**config.mk**
```make
export PLATFORM = asap7
export DESIGN_NAME = spi_lcd_sink
export DESIGN_NICKNAME = d
export VERILOG_FILES = /design/src/rtl/lcd_pkg.sv /design/src/rtl/spi_byte_rx.sv /design/src/rtl/spi_lcd_sink.sv
export SDC_FILE = /design/constraint.sdc
export NUM_CORES = 1
export LEC_CHECK = 0
export BUFFER_PORTS_ARGS = -buffer_cell BUFx4_ASAP7_75t_R
export CORE_MARGIN = 1
export CORE_UTILIZATION = 45
export CORNER = WC
export CTS_BUF_LIST = BUFx4_ASAP7_75t_R BUFx8_ASAP7_75t_R
export CTS_CLUSTER_DIAMETER = 50
export DETAILED_ROUTE_END_ITERATION = 7
export HOLD_SLACK_MARGIN = 10.0
export PLACE_DENSITY_LB_ADDON = 0.2
export SKIP_LAST_GASP = 1
export SYNTH_ARGS = -nofsm -noshare
export SYNTH_HDL_FRONTEND = slang
export SYNTH_SLANG_ARGS = --single-unit
```
**constraint.sdc**
```tcl
# times in ps, capacitances in fF
create_clock -name clk -period 700 [get_ports clk]
set_input_delay 140 -clock clk [delete_from_list [all_inputs] [get_ports clk]]
set_output_delay 140 -clock clk [all_outputs]
set_load 0.5 [all_outputs]
```
**src/rtl/lcd_pkg.sv**
```systemverilog
// ============================================================================
// Module : lcd_pkg
// Brief  : Shared opcodes, decoder states and panel defaults for spi_lcd_sink.
// Rev    : 1.0
// ============================================================================
`default_nettype none

package lcd_pkg;

    localparam int LCD_W_DEFAULT = 132;
    localparam int LCD_H_DEFAULT = 162;

    localparam logic [7:0] CMD_SWRESET = 8'h01;
    localparam logic [7:0] CMD_CASET   = 8'h2A;
    localparam logic [7:0] CMD_RASET   = 8'h2B;
    localparam logic [7:0] CMD_RAMWR   = 8'h2C;

    typedef enum logic [2:0] {
        CMD   = 3'd0,
        CASET = 3'd1,
        RASET = 3'd2,
        WR_HI = 3'd3,
        WR_LO = 3'd4
    } state_t;

endpackage

`default_nettype wire

```
**src/rtl/spi_byte_rx.sv**
```systemverilog
// ============================================================================
// Module : spi_byte_rx
// Brief  : Oversampling SPI receiver: synchronizers, SCK edge detect, bytes.
// Rev    : 1.0
// ============================================================================
`default_nettype none

module spi_byte_rx (
    input  logic       clk,
    input  logic       rst_n,
    input  logic       lcd_clk_in,
    input  logic       lcd_data_in,
    input  logic       lcd_dc_in,
    input  logic       lcd_cs_n_in,
    input  logic       lcd_rst_n_in,
    output logic       byte_valid,
    output logic [7:0] byte_data,
    output logic       byte_dc,
    output logic       panel_rst
);

    // Synchronizer bit order: {rst_n, cs_n, dc, mosi, sck}
    logic [4:0] r_s1;
    logic [4:0] r_s2;
    logic       r_sck_d;
    logic       r_cs_d;
    logic [6:0] r_shift;
    logic [2:0] r_bit_cnt;

    logic w_sck_rise;
    logic w_shift_en;

    assign w_sck_rise = r_s2[0] & ~r_sck_d;
    // An edge coinciding with CS_n rising still counts, so a closing byte completes.
    assign w_shift_en = w_sck_rise & (~r_s2[3] | ~r_cs_d);
    assign panel_rst  = ~r_s2[4];

    always_ff @(posedge clk) begin
        if (!rst_n) begin
            r_s1       <= '0;
            r_s2       <= '0;
            r_sck_d    <= 1'b0;
            r_cs_d     <= 1'b0;
            r_shift    <= '0;
            r_bit_cnt  <= '0;
            byte_valid <= 1'b0;
            byte_data  <= '0;
            byte_dc    <= 1'b0;
        end else begin
            r_s1       <= {lcd_rst_n_in, lcd_cs_n_in, lcd_dc_in, lcd_data_in, lcd_clk_in};
            r_s2       <= r_s1;
            r_sck_d    <= r_s2[0];
            r_cs_d     <= r_s2[3];
            byte_valid <= 1'b0;
            if (!r_s2[4]) begin
                r_bit_cnt <= '0;
            end else if (w_shift_en) begin
                r_shift   <= {r_shift[5:0], r_s2[1]};
                r_bit_cnt <= r_bit_cnt + 3'd1;
                if (r_bit_cnt == 3'd7) begin
                    byte_valid <= 1'b1;
                    byte_data  <= {r_shift, r_s2[1]};
                    byte_dc    <= r_s2[2];
                end
            end else if (r_s2[3]) begin
                r_bit_cnt <= '0;
            end
        end
    end

endmodule

`default_nettype wire

```
**src/rtl/spi_lcd_sink.sv**
```systemverilog
// ============================================================================
// Module : spi_lcd_sink
// Brief  : Decodes the SPI LCD stream into commands and addressed RGB565 pixels.
// Rev    : 1.0
// ============================================================================
`default_nettype none

module spi_lcd_sink
    import lcd_pkg::*;
#(
    parameter int LCD_W = LCD_W_DEFAULT,
    parameter int LCD_H = LCD_H_DEFAULT
) (
    input  logic        clk,
    input  logic        rst_n,
    input  logic        lcd_clk_in,
    input  logic        lcd_data_in,
    input  logic        lcd_dc_in,
    input  logic        lcd_cs_n_in,
    input  logic        lcd_rst_n_in,
    output logic        cmd_valid,
    output logic [7:0]  cmd_byte,
    output logic        pixel_valid,
    output logic [7:0]  pixel_x,
    output logic [7:0]  pixel_y,
    output logic [15:0] pixel_data,
    output logic        frame_done
);

    localparam logic [7:0] c_XE_DEF = 8'(LCD_W - 1);
    localparam logic [7:0] c_YE_DEF = 8'(LCD_H - 1);

    logic       w_bv, w_bdc, w_panel_rst;
    logic [7:0] w_byte;

    spi_byte_rx u_rx (
        .clk          (clk),
        .rst_n        (rst_n),
        .lcd_clk_in   (lcd_clk_in),
        .lcd_data_in  (lcd_data_in),
        .lcd_dc_in    (lcd_dc_in),
        .lcd_cs_n_in  (lcd_cs_n_in),
        .lcd_rst_n_in (lcd_rst_n_in),
        .byte_valid   (w_bv),
        .byte_data    (w_byte),
        .byte_dc      (w_bdc),
        .panel_rst    (w_panel_rst)
    );

    state_t     r_state, w_state;
    logic [1:0] r_idx, w_idx;
    logic [7:0] r_p_start, w_p_start;
    logic [7:0] r_xs, r_xe, r_ys, r_ye, w_xs, w_xe, w_ys, w_ye;
    logic [7:0] r_cx, r_cy, w_cx, w_cy;
    logic [7:0] r_hi, w_hi;
    logic       w_cmd_valid, w_pix_valid, w_fd;
    logic [7:0] w_cmd_byte, w_px, w_py;
    logic [15:0] w_pd;

    always_comb begin
        w_state     = r_state;
        w_idx       = r_idx;
        w_p_start   = r_p_start;
        w_xs        = r_xs;
        w_xe        = r_xe;
        w_ys        = r_ys;
        w_ye        = r_ye;
        w_cx        = r_cx;
        w_cy        = r_cy;
        w_hi        = r_hi;
        w_cmd_valid = 1'b0;
        w_cmd_byte  = cmd_byte;
        w_pix_valid = 1'b0;
        w_px        = pixel_x;
        w_py        = pixel_y;
        w_pd        = pixel_data;
        w_fd        = 1'b0;
        if (w_panel_rst) begin
            w_state = CMD;
            w_xs    = 8'd0;
            w_xe    = c_XE_DEF;
            w_ys    = 8'd0;
            w_ye    = c_YE_DEF;
        end else if (w_bv && !w_bdc) begin
            w_cmd_valid = 1'b1;
            w_cmd_byte  = w_byte;
            w_idx       = 2'd0;
            case (w_byte)
                CMD_CASET: w_state = CASET;
                CMD_RASET: w_state = RASET;
                CMD_RAMWR: begin
                    w_cx    = r_xs;
                    w_cy    = r_ys;
                    w_state = WR_HI;
                end
                CMD_SWRESET: begin
                    w_state = CMD;
                    w_xs    = 8'd0;
                    w_xe    = c_XE_DEF;
                    w_ys    = 8'd0;
                    w_ye    = c_YE_DEF;
                end
                default: w_state = CMD;
            endcase
        end else if (w_bv) begin
            case (r_state)
                CASET, RASET: begin
                    // High bytes are ignored; the window only changes on the end-low byte.
                    w_idx = r_idx + 2'd1;
                    if (r_idx == 2'd1) w_p_start = w_byte;
                    if (r_idx == 2'd3) begin
                        w_state = CMD;
                        if (r_state == CASET) begin
                            w_xs = r_p_start;
                            w_xe = w_byte;
                        end else begin
                            w_ys = r_p_start;
                            w_ye = w_byte;
                        end
                    end
                end
                WR_HI: begin
                    w_hi    = w_byte;
                    w_state = WR_LO;
                end
                WR_LO: begin
                    w_pix_valid = 1'b1;
                    w_px        = r_cx;
                    w_py        = r_cy;
                    w_pd        = {r_hi, w_byte};
                    w_state     = WR_HI;
                    if (r_cx == r_xe) begin
                        w_cx = r_xs;
                        if (r_cy == r_ye) begin
                            w_cy = r_ys;
                            w_fd = 1'b1;
                        end else begin
                            w_cy = r_cy + 8'd1;
                        end
                    end else begin
                        w_cx = r_cx + 8'd1;
                    end
                end
                default: ;
            endcase
        end
    end

    always_ff @(posedge clk) begin
        if (!rst_n) begin
            r_state     <= CMD;
            r_idx       <= '0;
            r_p_start   <= '0;
            r_xs        <= 8'd0;
            r_xe        <= c_XE_DEF;
            r_ys        <= 8'd0;
            r_ye        <= c_YE_DEF;
            r_cx        <= '0;
            r_cy        <= '0;
            r_hi        <= '0;
            cmd_valid   <= 1'b0;
            cmd_byte    <= '0;
            pixel_valid <= 1'b0;
            pixel_x     <= '0;
            pixel_y     <= '0;
            pixel_data  <= '0;
            frame_done  <= 1'b0;
        end else begin
            r_state     <= w_state;
            r_idx       <= w_idx;
            r_p_start   <= w_p_start;
            r_xs        <= w_xs;
            r_xe        <= w_xe;
            r_ys        <= w_ys;
            r_ye        <= w_ye;
            r_cx        <= w_cx;
            r_cy        <= w_cy;
            r_hi        <= w_hi;
            cmd_valid   <= w_cmd_valid;
            cmd_byte    <= w_cmd_byte;
            pixel_valid <= w_pix_valid;
            pixel_x     <= w_px;
            pixel_y     <= w_py;
            pixel_data  <= w_pd;
            frame_done  <= w_fd;
        end
    end

endmodule

`default_nettype wire

```
# Word-level counts from Yosys, hierarchy flattened
# Cells that the tools add are included.
op_classes:
  addsub: 4
  multipliers: 0
  div_mod_pow: 0
  order_cmp: 0
  n_eq_ne: 17
  n_shift: 0
  n_mux: 48
  bitwise_logic: 12
  reduce_logical: 27
ops:
  columns: ["operator", "n"]
  rows:
  - ["$mux W8", 34]
  - ["$eq A8 B6 Y1 const B", 3]
  - ["$reduce_and A5 Y1", 4]
  - ["$add A8 B1 Y8 const B", 2]
  - ["$eq A8 B8 Y1", 2]
  - ["$mux W3", 5]
  - ["$reduce_bool A2 Y1", 7]
  - ["$reduce_and A3 Y1", 4]
  - ["$reduce_and A4 Y1", 3]
  - ["$not A1 Y1", 9]
  - ["$pmux W3 S3", 1]
  - ["$eq A8 B1 Y1 const B", 1]
  - ["$eq A3 B2 Y1 const B", 2]
  - ["$eq A3 B3 Y1 const B", 2]
  - ["$mux W2", 3]
  - ["$pmux W2 S3", 1]
  - ["$reduce_and A2 Y1", 3]
  - ["$reduce_or A6 Y1", 1]
  - ["$mux W1", 4]
  - ["$ne A2 B1 Y1 const B", 2]
  - ["$reduce_bool A4 Y1", 1]
  - ["$reduce_or A4 Y1", 1]
  - ["$add A3 B1 Y3 const B", 1]
  - ["$eq A3 B1 Y1 const B", 1]
  - ["other kinds (10)", 11]
word_totals:
  register_bits: 144
  latch_bits: 0
  mem_bits_rw: 0
  romBits: 0
  in_bits: 7
  out_inout_bits: 43
  wordCells: 134
  mem_count: 0

# Depth between registers and ports, before layout
# Gate-level depths: netlist of run 1.
logic_depth:
  word_depth: 6
  ltp_mapped: 9
  ltp_nobuf: 6

# By module
# Synthesis of run 1 repeated with hierarchy kept, for this count alone.
hier_totals:
  cells_unflattened: 830
  area_unflattened_um2: 102.191
by_module_without_submodules:
  columns: ["mod", "instances", "cells_per_inst", "area_per_inst_um2", "seq_area_each_um2"]
  rows:
  - ["spi_lcd_sink", 1, 688, 82.989, 32.659]
  - ["spi_byte_rx", 1, 142, 19.202, 9.331]

# Worst setup path before layout of run 1
# Ideal clock, no wire load.
synth_timing:
  path_kind: "reg-to-reg"
  start: "register u_rx.byte_data[5]"
  end: "register r_cy[5]"
  setup_time_ps: 8.2
  arrival_time_ps: 466.8
  required_time_ps: 691.8
  setup_slack_ps: 225.0
  path_stages_with_launch: 10
  n_path_buf: 3
  synth_period_minus_slack_ps: 475.0
  cell_sequence: "DFFHQNx1 BUFx6f OR2x2 OR5x1 AO211x2 OR2x2 BUFx6f AO21x1 AO32x1 BUFx3"
synth_between:
  elab_chain_cells: 3
synth_lines:
  columns: ["item", "line", "source"]
  rows:
  - ["start: declaration", "spi_byte_rx.sv:17", "output logic [7:0] byte_data,"]
  - ["start signal: assignment", "spi_byte_rx.sv:62", "byte_data <= {r_shift, r_s2[1]};"]
  - ["$eq A8 B6 Y1", "spi_lcd_sink.sv:88", "case (w_byte)"]
  - ["$ne A2 B1 Y1 (no line)", null, null]
  - ["$reduce_and A5 Y1 (no line)", null, null]
  - ["end signal: assignment", "spi_lcd_sink.sv:177", "r_cy <= w_cy;"]
  - ["end: declaration", "spi_lcd_sink.sv:54", "logic [7:0] r_cx, r_cy, w_cx, w_cy;"]
# No other way between the ends.
# A chain may end at the register's enable or synchronous reset.

# Worst setup path in the final report of run 1
layout_timing:
  start: "register u_rx.byte_dc"
  end: "register r_xe[2]"
layout_between:
  elab_chain_cells: 4
  elab_cells_between_ends: 9
  classes_between: "eq/ne (1); mux (1); reduce/logical (7)"
layout_lines:
  columns: ["item", "line", "source"]
  rows:
  - ["start: declaration", "spi_byte_rx.sv:18", "output logic byte_dc,"]
  - ["start signal: assignment", "spi_byte_rx.sv:63", "byte_dc <= r_s2[2];"]
  - ["$logic_not A1 Y1 *", "spi_lcd_sink.sv:84", "end else if (w_bv && !w_bdc) begin"]
  - ["$logic_and A1 B1 Y1 *", "spi_lcd_sink.sv:84", null]
  - ["$ne A2 B1 Y1 (no line) or $reduce_bool A2 Y1 (tied branches)", null, null]
  - ["$reduce_and A5 Y1 (no line)", null, null]
  - ["end signal: assignment", "spi_lcd_sink.sv:173", "r_xe <= w_xe;"]
  - ["end: declaration", "spi_lcd_sink.sv:53", "logic [7:0] r_xs, r_xe, r_ys, r_ye, w_xs, w_xe, w_ys, w_ye;"]
# Every way passes the cells marked *; elsewhere a longest branch is shown, timed or not.

==> results.txt, run 1 <==
- Number of inserted diodes: 0
- The number of global-route vias before repair is 5680.
* Primary flip-flop cell chosen by synthesis mapping: DFFHQNx1
- IR analysis of the VDD net gives a maximum drop of 1.366 mV.
- Synthesized cell area: 102.5 um2
- Overall power: 347.3 uW
* Synth warn: 1
- STA classifies the critical path startpoint as a register.
* Share of flip-flops with an asynchronous set or reset: 0
- Area of the die: 292.2 um2
- In this run the critical register-to-register path is launched from u_rx.byte_dc.
- Max-slew violation total from the final report: 0
- Min-Delay Path Depth: 2
- The register with the most flip-flops in the layout has 16 of them.
- Setup repair after global routing left no endpoint under its margin.
* Max-Slew Margin vs Limit: 0.2214
* Worst hold margin: 64.85 ps
- Final estimated routing congestion in global placement: 0.5479
* Post-CTS setup buffer count: 0
- TritonCTS clock tree: done
- Number of standard cells after synthesis: 838
- Entering global routing, the biggest net connects 58 pins.
- Clock-pin slew was measured on the worst setup and hold paths at 26 ps.
- For this design, the sink count on the clock tree is 144.
* Final-report hold violation count: 0
* Htree depth: 4
- Of the post-synthesis cell area, the dominant cell type holds 0.4096.
* Register bank with the most flops: pixel_data
* Period utilisation layout: 0.8202
- The later pin in the worst-skew pair is clocked with a latency of 115 ps.
- Source of the critical timing path: u_rx.byte_dc
- Req. time, crit path: 804 ps
- Dividing the detail-routed wire length by the instance count gives 2.038 um.
* Syn Nets: 845
* Std cell rows: 55
- For this run, the share of the core covered by cells in the final layout is 0.4624.
* Clock Tree Buf Depth: 2
* Endpoint kind of the worst setup timing path: register
- Once the clock tree was built, the resizer swapped 0 gates to a different size.
- Input and output buffers added on the ports amount to 49.
- After synthesis, the cell types taking the most area are DFFHQNx1, OA211x2, BUFx2.
- Along the worst path, the maximum fanout reaches 18.
- Across all register-to-register paths, the minimum setup slack is 126 ps.
- Maximum achievable frequency: 1.742 GHz
- After synthesis the netlist holds a flip-flop and latch count of 144.
* Number of nets in the final layout: 762
- The initial utilization of the core area, before any placement, comes to 0.4582.
* Count of distinct cell types in the synthesized netlist: 32
* Share of the yosys chip area belonging to registers: 0.4096
- Core Box Area: 223.7 um2
* Actual slew at the worst max-slew pin: 249.2 ps
- First-pass GRT wire length: 2834 um
- Cell depth of the worst flop-to-flop path: 7
- Die extent in y: 17.09 um
- Path class of the lowest-slack min-delay path: in -> reg
* Cts bufs inserted: 17
- The floorplan step set the die width to 17.09 um.
- In this run the most critical hold path is launched from lcd_dc_in.
- 50 I/O pins were placed.
- The largest total area in the synthesized netlist belongs to DFFHQNx1.
- Crit Path Class: reg -> reg
* Number of design-rule violations left by the first detailed-router iteration: 155
- The area growth from synthesis to layout is 0.9101%.
- CP Data Arrival Time: 678 ps
* # setup viols final: 0
* Routed vias/inst: 7.031
- Counting I/O delays and the setup requirement, the final critical path takes 574.1 ps.
- Across every metal layer, demand over resource in global routing totals 0.07696.
- The cell sitting at the root of the clock tree is a BUFx4.
- The flow ran to the end, and the final reports show no timing, DRC or antenna violations.
- Max-cap violations in this run came to 0.
* Pwr per Cell Area: 3357 nW/um2
* Hold buffers post-CTS: 0
- The clock arrives with 7.778 ps of skew.
* Post-detailed-routing wire length: 1785 um
- In this run, placement finished with an instance count of 846.
- Leftover overflow at the end of global routing: 0
- Detailed placement ended at an HPWL of 1276 um.
* Setup_tns: 0 ps
* Via count of the routed design: 6159
- For hold timing, the worst endpoint is u_rx.r_s1[2].
- Final antenna-violating net count: 0
- Average instance area after synthesis: 0.1223 um2
- Fin cells: 876
- Ratio of cells with drive above 1 in the final layout: 0.3577
* Critical R2R Capture: r_xe[2]
- Leakage power: 1.505 uW
- DRC Markers: 0
* Drt pass-1 iters: 4
- Number of fill cells: 1121
-- Yosys cell counts (3+ instances only) --
cell / number
AND2x2: 30
AND3x1: 17
AND4x1: 7
AND5x1: 3
AO21x1: 47
AO32x1: 8
AOI21x1: 9
BUFx2: 143
BUFx3: 14
BUFx6f: 4
DFFHQNx1: 144
INVx1: 104
NAND2x1: 96
NOR2x1: 27
OA211x2: 106
OA21x2: 14
OAI21x1: 5
OR2x2: 13
OR3x1: 13
OR4x1: 4
OR5x1: 3
XNOR2x2: 8
XOR2x2: 10
-- through the flow --
step / setup slack (ps) / cell area, um2
after floorplan: 225.0 / 102.5
after global placement: 149.6 / 99.29
after detailed placement: 140.3 / 99.29
after CTS: 135.7 / 103.4
after global routing: 112.5 / 103.4
final: 125.9 / 103.4
-- cells in the final DEF, fill, tap and decap left out, drive strengths merged --
| master | n |
|---|---|
| DFFHQN | 144 |
| INV | 116 |
| OA211 | 106 |
| NAND2 | 96 |
| BUF | 78 |
| AO21 | 47 |
| AND2 | 30 |
| NOR2 | 27 |
| AND3 | 17 |
| OA21 | 14 |
| OR2 | 13 |
| OR3 | 13 |
| XOR2 | 10 |
| AOI21 | 9 |
| AO32 | 8 |
| XNOR2 | 8 |
| AND4 | 7 |
| OAI21 | 5 |
| OR4 | 4 |
| AND5 | 3 |
| OR5 | 3 |
| MAJ | 1 |
| NAND3 | 1 |
| AOI211 | 1 |
| AO211 | 1 |
| OA22 | 1 |
| NOR3 | 1 |
| AO221 | 1 |
| OAI22 | 1 |
-- final cells by class --
type                    count  area, um2  share of cell area
clock buffers              18      3.076             0.02974
multi-input cells         428      43.62              0.4217
inverters                 104      4.549             0.04397
well taps                 110      3.208             0.03101
clock inverters            12      1.079             0.01043
flip-flops and latches    144      41.99              0.4059
repair buffers             60      5.919             0.05722
-- worst max path at each step --
stage	depth (start not counted)	slack, ps	end
after CTS	7	136	r_xs[7]
after global placement	7	150	r_xs[3]
after floorplan	9	225	r_cy[5]
final	7	126	r_xe[2]
after global routing	7	113	r_xs[7]
after detailed placement	7	140	r_xs[7]
-- kinds of logic after synthesis --
| kind of cell | synth area share |
|---|---|
| compound gates | 0.2079 |
| xor+xnor | 0.02816 |
| fa+ha+maj | 0.001280 |
| buf+inv | 0.1648 |
| flops | 0.4096 |
| simple gates | 0.1882 |
-- power breakdown --
part	internal [uW]	leakage [uW]	switching, uW
Sequential	192	0.368	0.318
Combinational	1.75	1.06	3.39
Clock	73.4	0.0754	74.5
-- layer usage --
layer	global-route usage	wire length [um]
M2	0.1835	780
M3	0.1501	865
M4	0.02006	97
M5	0.02205	42
M6	0	0
M7	0	0
-- critical path: stages (launching register included) --
cell and delay (ps):
DFFHQNx1 155, INVx1 67, OA211x2 61, OA211x2 62, OAI21x1 64, BUFx6f 75
NAND2x1 16, OA211x2 55
(Power assumes the default switching activity.)
==> run 2, diff against run 1 <==
==> constraint.sdc (replaced) <==
# times in ps, capacitances in fF
create_clock -name clk -period 521 [get_ports clk]
set_input_delay 104.2 -clock clk [delete_from_list [all_inputs] [get_ports clk]]
set_output_delay 104.2 -clock clk [all_outputs]
set_load 0.5 [all_outputs]
==> run 2 against run 1 <==
- sequential cell count stayed put
- via count is 2.4% higher
- register-to-register slack worse by 95 ps
- worst hold slack worse by 38 ps
- largest cell class unchanged
- global-route usage is 0.071 points higher
- first-iteration DRC count is 14% higher
- sequential share of layout area is 0.81 points lower
==> results.txt, run 2 (same netlist as run 1, synthesis figures left out) <==
- The register with the most flip-flops in the layout has 16 of them.
- In the routed layout, each cell is associated on average with a via count of 6.997.
* Register bank with the most flops: pixel_data
* DRC Markers: 0
* Starting density of the core: 0.4582
* Clock root buffer master: BUFx4
* Min Tclk post-route: 489.7 ps
* Final estimated routing congestion in global placement: 0.5602
* Critical Path Source Type: register
- Req. time, crit path: 630 ps
- The count of nets left with antenna violations once routing finished came out at 0.
- Cts bufs inserted: 17
* Post-detailed-routing wire length: 1808 um
- Leaving out fill and tap cells, the most frequent cells in the layout are DFFHQNx1, OA211x2, INVx1.
* Gates resized, CTS repair: 0
- Status: completed
- Number of inserted diodes: 0
- Number of design-rule violations left by the first detailed-router iteration: 177
* Launch point of the worst reg-to-reg path: u_rx.byte_valid
- Ratio of cells with drive above 1 in the final layout: 0.3780
* # setup viols final: 0
* Worst skew pair latency: 117 ps
* Number of sinks handled by clock tree synthesis: 144
- I/O pin count: 50
- Crit Path Class: reg -> reg
- Relative to the synthesized area, the layout overhead comes to 2.959%.
- TritonCTS clock tree: done
- The tool flagged a number of max-cap violations equal to 0.
- Reg clk slew, reported paths: 28 ps
- Power spread over the standard cell area amounts to 4480 nW/um2.
- The die covers 292.2 um2.
* Hold buffers post-CTS: 0
* Largest clock skew in the final design: 8.416 ps
- The routed layout has 6304 vias.
* CP Data Arrival Time: 598 ps
- For this run the aggregate overflow at the end of global routing stands at 0.
- Dividing the detail-routed wire length by the instance count gives 2.007 um.
- Vias in the first global route: 5877
- After floorplanning, the core was sized to cover 223.7 um2.
- Adding up every negative setup slack in the final design gives 0 ps.
- First-pass GRT wire length: 2879 um
- Htree depth: 4
- Setup repair after global routing left no endpoint under its margin.
- Std cell rows: 55
- Chip Width: 17.09 um
- Path class of the lowest-slack min-delay path: in -> reg
* Max-Slew Margin vs Limit: 0.3131
- The count of buffers added on input and output ports is 49.
- Worst hold margin: 27.15 ps
- The most critical setup path has its startpoint at u_rx.byte_valid.
- Number of nets in the final layout: 785
- Total global-route track usage: 0.07767
- At the pin with the least slew margin, the transition time is 219.8 ps.
- After clock tree synthesis, the setup repair step added 0 buffers.
- The number of placed instances, taps included, is 869.
- Clock Tree Buf Depth: 2
- The endpoint identified for the worst register-to-register timing path is r_cx[7].
- Measured in cells, the most critical reg-to-reg path has a length of 6.
- The number of max-slew violations in the final report is 0.
* Fin cells: 901
- The library cell used most frequently in the layout, excluding fill and tap cells, is DFFHQNx1.
* Largest net degree at the start of global routing: 68
- For flop-to-flop paths, the worst setup slack is 31 ps.
* Number of fill cells: 1108
- The worst setup path is captured at a register.
- Crit Path Max Fanout: 8
- Final-report hold violation count: 0
- The critical path ends at r_cx[7].
- The design draws 472.8 uW.
* Drt pass-1 iters: 4
- In this run the static leakage power is 1.559 uW.
* Die extent in y: 17.09 um
- Of the available clock period, the critical path in the final layout requires 0.9400.
- Maximum achievable frequency: 2.042 GHz
- Hpwl dp: 1315 um
- Max IR drop VDD: 1.814 mV
[run 2: changes by cell type in the layout (fill, tap and decap cells not counted), moves of 2 or more]
cell and change:
BUFx3 +4, BUFx6f +2, BUFx2 +16, BUFx4 +2
[run 2: power by group]
part | internal, uW | switching (uW) | leakage (uW)
Clock | 104 | 102 | 0.0780
Sequential | 258 | 0.417 | 0.368
Combinational | 2.51 | 4.62 | 1.11
Total | 365 | 107 | 1.56
[run 2: worst min path at each step]
stage                 start           end  depth (start not counted)  slack (ps)
2_1_floorplan  u_rx.r_s1[0]  u_rx.r_s2[0]                          1          72
3_3_place_gp   u_rx.r_s1[1]  u_rx.r_s2[1]                          1          72
3_5_place_dp   u_rx.r_s1[2]  u_rx.r_s2[2]                          1          72
4_1_cts           lcd_dc_in  u_rx.r_s1[2]                          2          24
5_1_grt           lcd_dc_in  u_rx.r_s1[2]                          2          18
6_report          lcd_dc_in  u_rx.r_s1[2]                          2          27
[run 2: layout make-up]
type                       instances  area, um2  area share
clock buffer                      20      3.281     0.03108
timing repair buffer              83      7.844     0.07432
multi-input combinational        428      43.62      0.4133
sequential                       144      41.99      0.3978
tap                              110      3.208     0.03039
inverter                         104      4.549     0.04310
clock inverter                    12      1.050    0.009946
[run 2: metal layers]
layer | global-route usage | vias to the layer above | wire length, um
M7 | 0 | - | 0
M6 | 0 | 0 | 0
M5 | 0.01922 | 2 | 35
M4 | 0.02088 | 45 | 104
M3 | 0.1540 | 268 | 884
M2 | 0.1846 | 3455 | 784
M1 | - | 2534 | -
[run 2: worst max-delay path, stage by stage, from the launching register on]
cell	delay [ps]
DFFHQNx1	104
INVx1	58
AND2x2	68
AOI211x1	82
OA211x2	95
OA21x2	38
OA21x2	35
[run 2: through the flow]
stage | worst slack, ps | instance area [um2] | util
after global placement | 46.14 | 101.2 | 0.4524
after global routing | 17.18 | 105.5 | 0.4718
after CTS | 35.47 | 105.5 | 0.4718
after floorplan | 45.97 | 102.5 | -
after detailed placement | 43.20 | 101.2 | 0.4524
final | 31.28 | 105.5 | 0.4718
